--- config.mk ---
export PLATFORM = asap7
export DESIGN_NAME = ram_burst_reader
export DESIGN_NICKNAME = d
export VERILOG_FILES = /design/src/rtl/ram_burst_reader.sv
export SDC_FILE = /design/constraint.sdc
export NUM_CORES = 1
export LEC_CHECK = 0
export BUFFER_PORTS_ARGS = -buffer_cell BUFx4_ASAP7_75t_R
export CORE_UTILIZATION = 50
export CORNER = BC
export DETAILED_ROUTE_END_ITERATION = 8
export HOLD_SLACK_MARGIN = 5.0
export PLACE_DENSITY = 0.77
export SLEW_MARGIN = 15
export SYNTH_ARGS = -nofsm -noshare
export SYNTH_HDL_FRONTEND = slang
export SYNTH_SLANG_ARGS = --single-unit
export TNS_END_PERCENT = 5
--- constraint.sdc ---
# times in ps, capacitances in fF
create_clock -name clk_i -period 315 [get_ports clk_i]
set_input_delay 31.5 -clock clk_i [delete_from_list [all_inputs] [get_ports clk_i]]
set_output_delay 31.5 -clock clk_i [all_outputs]
set_load 2 [all_outputs]
--- src/rtl/ram_burst_reader.sv ---
// Burst read initiator: walks a combinational RAM read port over consecutive addresses
// and presents the words as a valid/ready stream, one word per cycle when unstalled.
module ram_burst_reader #(
  parameter int unsigned ADDR_WIDTH = 6,
  parameter int unsigned DATA_WIDTH = 32,
  parameter int unsigned LEN_WIDTH  = ADDR_WIDTH + 1
) (
  input  logic                  clk_i,
  input  logic                  rst_i,
  input  logic                  start_i,
  input  logic [ADDR_WIDTH-1:0] base_addr_i,
  input  logic [LEN_WIDTH-1:0]  length_i,
  input  logic                  abort_i,
  output logic [ADDR_WIDTH-1:0] r_addr_o,
  input  logic [DATA_WIDTH-1:0] ram_data_i,
  output logic [DATA_WIDTH-1:0] data_o,
  output logic                  valid_o,
  input  logic                  ready_i,
  output logic                  busy_o,
  output logic                  done_o
);

  typedef enum logic [1:0] {StIdle, StRead, StDrain, StDone} state_e;

  state_e                state_q, state_d;
  logic [ADDR_WIDTH-1:0] addr_q, addr_d;
  logic [DATA_WIDTH-1:0] data_q, data_d;
  logic                  valid_q, valid_d;
  logic [LEN_WIDTH-1:0]  len_q, len_d;
  logic [LEN_WIDTH-1:0]  issue_q, issue_d;

  always_ff @(posedge clk_i or posedge rst_i) begin
    if (rst_i) begin
      state_q <= StIdle;
      addr_q  <= '0;
      data_q  <= '0;
      valid_q <= 1'b0;
      len_q   <= '0;
      issue_q <= '0;
    end else begin
      state_q <= state_d;
      addr_q  <= addr_d;
      data_q  <= data_d;
      valid_q <= valid_d;
      len_q   <= len_d;
      issue_q <= issue_d;
    end
  end

  always_comb begin
    state_d = state_q;
    addr_d  = addr_q;
    data_d  = data_q;
    valid_d = valid_q;
    len_d   = len_q;
    issue_d = issue_q;

    unique case (state_q)
      StIdle, StDone: begin
        valid_d = 1'b0;
        state_d = StIdle;
        if (start_i) begin
          addr_d  = base_addr_i;
          len_d   = length_i;
          issue_d = '0;
          state_d = StRead;
        end
      end
      StRead: begin
        // A zero-length burst spends one busy cycle here without reading.
        if (issue_q == len_q) begin
          state_d = StDone;
        end else if (!valid_q || ready_i) begin
          data_d  = ram_data_i;
          valid_d = 1'b1;
          addr_d  = addr_q + 1'b1;
          issue_d = issue_q + 1'b1;
          if ((issue_q + 1'b1) == len_q) begin
            state_d = StDrain;
          end
        end
      end
      StDrain: begin
        if (ready_i) begin
          valid_d = 1'b0;
          state_d = StDone;
        end
      end
      default: state_d = StIdle;
    endcase

    if (abort_i && (state_q == StRead || state_q == StDrain)) begin
      state_d = StIdle;
      valid_d = 1'b0;
    end
  end

  assign r_addr_o = addr_q;
  assign data_o   = data_q;
  assign valid_o  = valid_q;
  assign busy_o   = (state_q == StRead) || (state_q == StDrain);
  assign done_o   = (state_q == StDone);

endmodule
==> summary.txt, run 1 <==
Die
  – Die H: 11.2 µm
  – Std-Cell Rows: 33
  – Initial Utilization: 0.519
  – Core area: 81.8 µm²
  – Die area: 126 µm²
  – I/O pin count: 91
  – Die width: 11.2 µm

Yosys
  – FF+latch count, synth: 55
  – Xor and xnor fraction of the mapped netlist area: 0.0457
  – Most common cell in the netlist: DFFASRHQNx1
  – Distinct cells, synth: 33
  – Synth Flop Type: DFFASRHQNx1
  – Share of the synthesized area in the top cell type: 0.491
  – Syn_area_per_cell: 0.145 µm²
  – Synthesized-area fraction occupied by adder cells: 0
  – Main combinational cell family by area after synthesis: compound AO/OA/AOI/OAI gates
  – Post-synthesis compound-gate area fraction: 0.203
  – Mapped Cells: 292
  – Mapped cell area: 42.5 µm²
  – Synth area leaders: DFFASRHQNx1 (49%), OA21x2 (10%), OR2x2 (8.0%)
  – Post-synth ARST share: 1.00
  – Dominant cell type by area after synthesis: DFFASRHQNx1
  – Post-synthesis simple-gate area fraction: 0.174
  – Total of warnings raised by yosys: 1
  – Seq/Total Area, Yosys: 0.491
  – Synth cell count leaders: DFFASRHQNx1 (55), INVx1 (51), OA21x2 (42), OR2x2 (39), NAND2x1 (11)

Routing
  – Wirelength per Cell: 1.65 µm
  – Total wire length: 841 µm
  – Via Count: 3,117
  – Initial DRC count: 60
  – Drt first pass iters: 4
  – Final ANT Viol Nets: 0
  – DRC Markers: 0
  – Via density: 6.12

Setup path
  – Crit path capture type: flip-flop
  – Crit path buf inv count: 0
  – CP startpoint kind: flip-flop
  – Top cell family by delay on the critical path: compound AO/OA/AOI/OAI gates
  – Crit path cell chain: XOR2x2, NOR3x1, AO21x2, NAND2x1, AO22x1
  – WS Path Type: reg2reg
  – Crit path largest cell delay: 64 ps
  – Reg-to-Reg Start: issue_q[2]
  – Crit path required time: 345 ps
  – Crit Path Max Fanout: 46
  – Worst reg2reg path depth: 5
  – FF-to-FF End: r_addr_o[1]
  – Slowest cell on crit path: DFFASRHQNx1
  – WP data arrival: 287 ps
  – Slack of the worst reg-to-reg path: 59 ps

Finish
  – Post-layout util: 0.690
  – Area delta synth->final: 32.8%
  – Fraction of layout cells with a size suffix above 1: 0.483
  – Diode count: 0
  – Fin nets: 493

STA
  – Slew HR: 0.527
  – Tcrit/Tclk final: 0.814
  – Final setup violation count: 0
  – RSZ-0062 raised after global routing: no
  – F_max: 3.90 GHz
  – Endpoints failing hold: 0
  – Fin crit period: 256 ps
  – Max Transition Viols Final: 0
  – Worst Clk Skew: 4.12 ps
  – Setup TNS Final: 0 ps
  – Slew of the pin with the lowest slew margin: 151 ps
  – Final WS setup: 58.6 ps

Clock tree
  – Clock Sinks: 55
  – Post-CTS Setup Inserts: 0
  – Worst skew pair latency: 44 ps
  – Clock Path Buffers: 2
  – CTS Buf Count: 5
  – CTS H-Tree Depth: 2
  – # resized after CTS: 0
  – Clk slew on worst S/H paths: 36 ps
  – Cts hold-fix bufs: 10
  – CTS root buf: BUFx2
  – CTS tree: done

Min path
  – Min-Delay Startpoint: ram_data_i[9]
  – Worst Hold Depth: 3
  – Hold crit path type: in2reg
  – Hold Path End: data_o[9]

Placed design
  – Post-DP HPWL: 618 µm
  – # port buffers: 90
  – Pre-CTS setup slack: 64.9 ps
  – Final RePlAce weighted congestion: 0.535

GRT
  – First-pass GRT wire length: 1360 µm
  – Total GRT Usage: 0.0836
  – Total grt overflow: 0
  – Vias in the first global route: 3,005
  – Largest net degree at the start of global routing: 56

Run status
  – Outcome: finished, final reports clean

Pwr
  – Pleak: 29.8 nW
  – Worst IR Drop VDD: 7.30 mV
  – Cell area power density: 29,600 nW/µm²

Flow run
  – Max-Cap Viols: 0
## tightest hold or removal path: cells and delay by family
| kind | cells | cell delay, ps |
|---|---|---|
| compound gates | 1 | 11 |
| buf+inv | 1 | 15 |
| simple gates | 1 | 15 |
## flip-flops by register name, summed over array words and instances, names as in the netlist
signal    cells
r_addr_o      6
data_o       32
valid_o       1
issue_q       7
state_q       2
len_q         7
## area by class of cell
type	count	area [µm²]
clock buffer	6	0.598
fill	445	25.4
tap	66	1.92
multi-input combinational	171	18.0
timing repair buffer	104	10.3
tie	55	2.41
sequential	55	20.8
clock inverter	1	0.102
inverter	51	2.23
## through the flow
step	area [µm²]	instances	hold WS [ps]	power, W
2_1_floorplan	44.8	346	25.5	0.00130
3_3_place_gp	55.0	492	44.2	0.00154
3_5_place_dp	55.0	492	44.7	0.00154
4_1_cts	56.4	509	13.1	0.00168
5_1_grt	56.4	509	10.2	0.00173
6_report	56.4	509	13.9	0.00167
## how the worst max path moves through the flow
stage / start / end / slack [ps] / depth (start not counted)
floorplan: issue_q[2] / state_q[1] / 114 / 6
global placement: issue_q[2] / r_addr_o[2] / 69 / 5
detailed placement: issue_q[2] / r_addr_o[1] / 65 / 5
CTS: issue_q[2] / r_addr_o[1] / 58 / 5
global route: issue_q[2] / r_addr_o[2] / 49 / 5
finish: issue_q[2] / r_addr_o[1] / 59 / 5
## report_power, final
group / internal [W] / leakage [nW] / total (W) / switching, W
registers: 0.000448 / 6.54 / 0.000525 / 0.0000770
logic: 0.000559 / 22.7 / 0.00101 / 0.000454
clock network: 0.0000466 / 0.527 / 0.000131 / 0.0000843
## kinds of logic (layout without fill, tap and decap cells)
family,after synthesis,in the layout
other,1,55
buffers and inverters,65,162
AOI/OAI and AO/OA,80,80
and+or+nand+nor,79,79
xor gates and xnor gates,12,12
DFF,55,55
## placed cells by master, fill, tap and decap left out, types with 2 or more instances in the layout
cell type	n
BUFx3	3
DFFASRHQNx1	55
BUFx2	15
OR2x2	39
AO21x1	8
NAND2x1	11
OA21x2	42
AND3x1	10
BUFx4	90
TIEHIx1	55
XNOR2x2	6
OR3x1	7
AND4x1	2
OA211x2	5
OAI21x1	8
AO22x1	5
NOR2x1	2
AO32x1	5
INVx1	51
AOI21x1	4
XOR2x2	5
## per-layer routing
| metal | global-route usage | wire length [µm] |
|---|---|---|
| M4 | 0.0291 | 85 |
| M6 | 0 | 0 |
| M5 | 0.0355 | 54 |
| M3 | 0.166 | 403 |
| M7 | 0 | 0 |
| M2 | 0.180 | 298 |
Power figures use the tool's default switching activity.
==> run 2, diff against run 1 <==
--- a/config.mk
+++ b/config.mk
@@ -6,11 +6,11 @@
 export NUM_CORES = 1
 export LEC_CHECK = 0
 export BUFFER_PORTS_ARGS = -buffer_cell BUFx4_ASAP7_75t_R
-export CORE_UTILIZATION = 50
+export CORE_UTILIZATION = 48
 export CORNER = BC
 export DETAILED_ROUTE_END_ITERATION = 8
 export HOLD_SLACK_MARGIN = 5.0
-export PLACE_DENSITY = 0.77
+export PLACE_DENSITY = 0.78
 export SLEW_MARGIN = 15
 export SYNTH_ARGS = -nofsm -noshare
 export SYNTH_HDL_FRONTEND = slang
==> constraint.sdc (replaced) <==
# times in ps, capacitances in fF
create_clock -name clk_i -period 230 [get_ports clk_i]
set_input_delay 23 -clock clk_i [delete_from_list [all_inputs] [get_ports clk_i]]
set_output_delay 23 -clock clk_i [all_outputs]
set_load 2 [all_outputs]
==> run 2 against run 1 <==
  * Setup slack lost 49 ps
  * Register-to-register slack got worse by 49 ps
  * Global-route usage decreased by 0.68 points
  * Critical endpoint is now r_addr_o[2]
  * Clock skew is 0.73 ps higher
  * Utilization increased by 0.13 points
  * Maximum frequency increased by 16%
  * Non-clock buffer count rose by 39
  * Sequential share of layout area decreased by 1.8 points
  * Via count rose by 4.3%
  * Cell count increased by 8.3%
  * Die area grew 3.4%
  * Clock-buffer cell count did not move
==> summary.txt, run 2 (synthesized netlist as in run 1, its figures left out) <==
Clock tree
  – CTS root buf: BUFx2
  – Worst skew pair latency: 43 ps (about the same)
  – CTS tree: done
  – Clock Path Buffers: 2 (unchanged)
  – Clk slew on worst S/H paths: 35 ps (about the same)
  – CTS H-Tree Depth: 2 (unchanged)
  – Clock Sinks: 55 (unchanged)
  – CTS Buf Count: 5 (unchanged)

Setup path
  – Reg-to-Reg Start: issue_q[3]
  – FF-to-FF End: r_addr_o[2]
  – Slowest cell on crit path: DFFASRHQNx1
  – Top cell family by delay on the critical path: flip-flops
  – Crit path cell chain: XNOR2x2, AND4x1, AO21x2, BUFx3, NAND2x1, AO22x1
  – Crit path largest cell delay: 61 ps (-2 ps)
  – Crit path required time: 260 ps (-86 ps)
  – WS Path Type: reg2reg
  – Crit Path Max Fanout: 22 (-52%)
  – WP data arrival: 250 ps (-37 ps)
  – Crit path buf inv count: 1 (+1)
  – Crit path capture type: flip-flop
  – CP startpoint kind: flip-flop
  – Worst reg2reg path depth: 6 (+1)
  – Slack of the worst reg-to-reg path: 10 ps (-49 ps)

Die
  – Die width: 11.4 µm (+1.7%)
  – Core area: 85.8 µm² (+4.8%)
  – Initial Utilization: 0.495 (-0.0240)
  – Std-Cell Rows: 34 (+3.0%)
  – Die area: 130 µm² (+3.4%)
  – I/O pin count: 91 (unchanged)
  – Die H: 11.4 µm (+1.7%)

Placed design
  – Final RePlAce weighted congestion: 0.523 (-2.2%)
  – # port buffers: 90 (unchanged)
  – Post-DP HPWL: 627 µm (+1.6%)

Run status
  – Outcome: finished, final reports clean

Routing
  – DRC Markers: 0 (unchanged)
  – Drt first pass iters: 2 (-2)
  – Via density: 5.90 (-3.6%)
  – Via Count: 3,252 (+4.3%)
  – Routed length on M4: 80 µm (-5.9%)
  – Final ANT Viol Nets: 0 (unchanged)
  – Initial DRC count: 69 (+15%)
  – Wirelength per Cell: 1.56 µm (-5.8%)
  – M3 wire len: 416 µm (+3.2%)
  – M2 WL: 325 µm (+9.1%)
  – Total wire length: 858 µm (+2.0%)

Pwr
  – Pleak: 31.8 nW (+6.7%)
  – Cell area power density: 38,600 nW/µm² (+30%)
  – Overall Power: 0.00228 W (+37%)
  – Worst IR Drop VDD: 9.54 mV (+31%)

STA
  – RSZ-0062 raised after global routing: no
  – Slew HR: 0.502 (-0.0248)
  – Tcrit/Tclk final: 0.958 (+0.144)
  – F_max: 4.54 GHz (+16%)
  – Max Transition Viols Final: 0 (unchanged)
  – Final setup violation count: 0 (unchanged)
  – Worst Clk Skew: 4.85 ps (+0.727 ps)
  – Fin crit period: 220 ps (-36.1 ps)
  – Setup TNS Final: 0 ps (unchanged)
  – Endpoints failing hold: 0 (unchanged)
  – Slew of the pin with the lowest slew margin: 159 ps (+7.93 ps)

GRT
  – First-pass GRT wire length: 1350 µm (-0.59%)
  – Largest net degree at the start of global routing: 56 (unchanged)
  – Vias in the first global route: 2,886 (-4.0%)
  – Total GRT Usage: 0.0768 (-0.00678)
  – Total grt overflow: 0 (unchanged)

Finish
  – Most frequent cells in the layout: BUFx4 (90), DFFASRHQNx1 (55), TIEHIx1 (55)
  – Area delta synth->final: 39.5%
  – FILL cells: 447 (+0.45%)
  – Fin nets: 532 (+7.9%)
  – Fraction of layout cells with a size suffix above 1: 0.526 (+0.0428)
  – Max FFs per register: 32 (unchanged)
  – Commonest non-fill, non-tap cell in the layout: BUFx4
  – Diode count: 0 (unchanged)

Flow run
  – Max-Cap Viols: 0 (unchanged)

Min path
  – Hold crit path type: in2async
run 2: final cells by class:
type / instances / area, µm² / area share
Clock buffer: 6 / 0.437 / 0.00738
Clock inverter: 2 / 0.146 / 0.00246
Inverter: 51 / 2.23 / 0.0376
Multi-Input combinational cell: 171 / 18.0 / 0.303
Sequential cell: 55 / 20.8 / 0.352
Tap cell: 68 / 1.98 / 0.0335
Tie cell: 55 / 2.41 / 0.0406
Timing Repair Buffer: 143 / 13.2 / 0.223
run 2: repair_timing:
item | in CTS | in global routing
hold buffers | 10 | 31
resized for setup | 0 | 0
setup buffers | 0 | 1
endpoints found under the hold margin | 10 | 31
setup endpoints to repair | 0 | 4
run 2: worst min-delay path: cells and delay by family:
kind / cells / cell delay (ps)
buffers and inverters: 3 / 56
run 2: metrics by stage:
step / setup slack, ps / cell area [µm²] / hold slack, ps / util / instances
2_1_floorplan: 28.6 / 44.8 / 17.0 / - / 346
5_1_grt: 2.09 / 59.3 / 5.01 / 0.691 / 551
3_3_place_gp: 16.7 / 55.6 / 35.4 / 0.648 / 501
4_1_cts: 5.45 / 56.9 / 5.51 / 0.664 / 519
6_report: 9.67 / 59.3 / 2.09 / 0.691 / 551
3_5_place_dp: 12.5 / 55.6 / 35.7 / 0.648 / 501
run 2: metal layers:
layer	vias up	global-route usage	part of all wire
M3	220	0.142	0.48
M7	-	0	0
M1	1266	-	-
M2	1718	0.185	0.38
M4	48	0.0265	0.093
M5	0	0.0249	0.042
M6	0	0	0
run 2: worst max-delay path by stage:
stage / depth (start not counted) / start / to / slack (ps)
after floorplan: 6 / issue_q[2] / state_q[1] / 29
after global placement: 6 / issue_q[2] / r_addr_o[3] / 17
after detailed placement: 6 / issue_q[2] / r_addr_o[2] / 12
after CTS: 6 / issue_q[2] / r_addr_o[2] / 5
after global routing: 6 / issue_q[3] / r_addr_o[2] / 2
final: 6 / issue_q[3] / r_addr_o[2] / 10
run 2: power by group:
| part | switching, W | internal [W] |
|---|---|---|
| clock | 0.000112 | 0.0000407 |
| combinational | 0.000633 | 0.000783 |
| sequential | 0.000101 | 0.000614 |
==> run 3, diff against run 2 <==
--- a/config.mk
+++ b/config.mk
@@ -6,11 +6,13 @@
 export NUM_CORES = 1
 export LEC_CHECK = 0
 export BUFFER_PORTS_ARGS = -buffer_cell BUFx4_ASAP7_75t_R
-export CORE_UTILIZATION = 48
+export CELL_PAD_IN_SITES_DETAIL_PLACEMENT = 2
+export CELL_PAD_IN_SITES_GLOBAL_PLACEMENT = 2
+export CORE_UTILIZATION = 31
 export CORNER = BC
 export DETAILED_ROUTE_END_ITERATION = 8
 export HOLD_SLACK_MARGIN = 5.0
-export PLACE_DENSITY = 0.78
+export PLACE_DENSITY_LB_ADDON = 0.1
 export SLEW_MARGIN = 15
 export SYNTH_ARGS = -nofsm -noshare
 export SYNTH_HDL_FRONTEND = slang
==> run 3 against run 2 <==
  * First-iteration DRC count shrank 45%
  * Via count rose by 2.2%
  * Global-route usage is 0.60 points lower
  * Clock-buffer cell count stayed put
  * Non-clock buffer count rose by 10
  * Critical path depth stayed put
  * Design area up 3.1%
  * Utilization decreased by 24 points
  * Sequential power is 0.7% lower
  * Worst hold slack better by 4.5 ps
  * Combinational power about the same
  * Critical path type unchanged
  * Power grew 3.0%
==> summary.txt, run 3 (synthesized netlist as in run 1, its figures left out) <==
Die
  – Core area: 135 µm² (+58%)
  – Initial Utilization: 0.314 (-0.182)
  – Die area: 188 µm² (+44%)
  – Die width: 13.7 µm (+20%)
  – Std-Cell Rows: 43 (+26%)
  – Die H: 13.7 µm (+20%)
  – I/O pin count: 91 (unchanged)

STA
  – RSZ-0062 raised after global routing: no
  – Max Transition Viols Final: 0 (unchanged)
  – Setup TNS Final: 0 ps (unchanged)
  – Fin crit period: 217 ps (-3.14 ps)
  – Final setup violation count: 0 (unchanged)
  – Tcrit/Tclk final: 0.944 (-0.0137)
  – Slew HR: 0.715 (+0.213)
  – Worst Clk Skew: 4.14 ps (-0.706 ps)
  – Endpoints failing hold: 0 (unchanged)
  – F_max: 4.60 GHz (+1.4%)
  – Slew of the pin with the lowest slew margin: 91.1 ps (-68.1 ps)

Clock tree
  – Clock Sinks: 55 (unchanged)
  – Post-CTS Setup Inserts: 0 (unchanged)
  – CTS tree: done
  – Worst skew pair latency: 47 ps (+3 ps)
  – CTS H-Tree Depth: 2 (unchanged)
  – CTS Buf Count: 5 (unchanged)
  – Clk slew on worst S/H paths: 24 ps (-12 ps)
  – CTS root buf: BUFx4
  – Clock Path Buffers: 2 (unchanged)

Finish
  – Fin nets: 542 (+1.9%)
  – Fraction of layout cells with a size suffix above 1: 0.535 (+0.00962)
  – Commonest non-fill, non-tap cell in the layout: BUFx4
  – Max FFs per register: 32 (unchanged)
  – Area delta synth->final: 43.9%
  – Diode count: 0 (unchanged)
  – Design area: 61.1 µm² (+3.1%)
  – Most frequent cells in the layout: BUFx4 (95), DFFASRHQNx1 (55), TIEHIx1 (55)

GRT
  – Largest net degree at the start of global routing: 43 (-23%)
  – Total GRT Usage: 0.0708 (-0.00605)
  – First-pass GRT wire length: 1730 µm (+28%)
  – Total grt overflow: 0 (unchanged)
  – Vias in the first global route: 3,497 (+21%)

Setup path
  – Slowest cell on crit path: DFFASRHQNx1
  – Reg-to-Reg Start: issue_q[0]
  – Crit Path Max Fanout: 7 (-68%)
  – Crit path largest cell delay: 52 ps (-10 ps)
  – Worst Setup SP: issue_q[0]
  – Crit path capture type: flip-flop
  – Crit path cell chain: BUFx3, OR3x1, OR2x2, XOR2x2, AND5x2, OA211x2
  – Crit path required time: 263 ps (+3 ps)
  – WS Path Type: reg2reg
  – CP startpoint kind: flip-flop
  – WP data arrival: 250 ps (about the same)

Routing
  – DRC Markers: 0 (unchanged)
  – Via density: 5.74 (-2.8%)
  – Wirelength per Cell: 1.83 µm (+18%)
  – Drt first pass iters: 3 (+1)
  – Final ANT Viol Nets: 0 (unchanged)
  – Initial DRC count: 38 (-45%)
  – Total wire length: 1060 µm (+24%)
  – Via Count: 3,323 (+2.2%)

Min path
  – Min-Delay Startpoint: ram_data_i[21]
  – Hold crit path type: in2reg

Pwr
  – Cell area power density: 38,500 nW/µm² (about the same)
  – Pleak: 32.7 nW (+3.0%)
  – Worst IR Drop VDD: 7.84 mV (-18%)

Flow run
  – Max-Cap Viols: 0 (unchanged)

Placed design
  – # port buffers: 90 (unchanged)
  – Post-DP HPWL: 770 µm (+23%)
  – Placement Cell Area: 56.6 µm² (+1.7%)
  – Final RePlAce weighted congestion: 0.534 (+2.2%)

Run status
  – Outcome: finished, final reports clean
run 3: changes by cell type in the layout (fill, tap and decap cells not counted):
cell          delta
BUFx6f           +3
INVx3            -1
BUFx2            +3
BUFx4            +5
BUFx3            -1
CKINVDCx5p33     +1
run 3: cell type report:
cell class / count / area [µm²]
well taps: 86 / 2.51
inverters: 51 / 2.23
clock buffers: 6 / 0.583
tie cells: 55 / 2.41
multi-input cells: 171 / 18.0
flip-flops and latches: 55 / 20.8
clock inverters: 2 / 0.394
repair buffers: 153 / 14.2
fillers: 910 / 74.3
run 3: layer usage:
metal  track usage  vias up  routed length, µm
M1               -     1286                  -
M2           0.148     1833                416
M3           0.149      145                535
M4          0.0225       59                 60
M5          0.0243        0                 49
M6               0        0                  0
M7               0        -                  0
run 3: worst paths after layout:
path | end | slack [ps] | depth (start not counted)
max | state_q[1] | 13 | 6
min | data_o[21] | 7 | 3
max reg2reg | state_q[1] | 13 | 6
min reg2reg | data_o[17] | 50 | 2
max in group asynchronous | r_addr_o[5] | 149 | 4
min in group asynchronous | data_o[30] | 9 | 3
run 3: report_power, final:
part           internal, W  switching [W]  total (W)
clock            0.0000650       0.000124   0.000189
sequential        0.000614      0.0000965   0.000710
combinational     0.000801       0.000654    0.00145
total              0.00148       0.000874    0.00235
run 3: repair_timing:
action,4_1_cts,5_1_grt
resized for setup,0,0
endpoints found under the setup margin,0,0
hold endpoints to repair,52,7
hold buffers,42,7
run 3: per-stage QoR:
step | power, W | cells | setup slack [ps] | util | hold slack (ps)
finish | 0.00235 | 579 | 12.8 | 0.451 | 6.57
global route | 0.00246 | 579 | 7.09 | 0.451 | 5.46
CTS | 0.00238 | 572 | 11.8 | 0.447 | 5.07
detailed placement | 0.00217 | 522 | 16.2 | 0.418 | 35.9
global placement | 0.00216 | 522 | 18.4 | 0.418 | 35.5
floorplan | 0.00179 | 346 | 28.6 | - | 17.0
run 3: worst max-delay path: cells and delay by family (launching register included):
| family | cells | cell delay (ps) |
|---|---|---|
| and+or+nand+nor | 3 | 81 |
| DFF | 1 | 52 |
| xor gates and xnor gates | 1 | 26 |
| buffers and inverters | 1 | 24 |
| AOI/OAI and AO/OA | 1 | 20 |
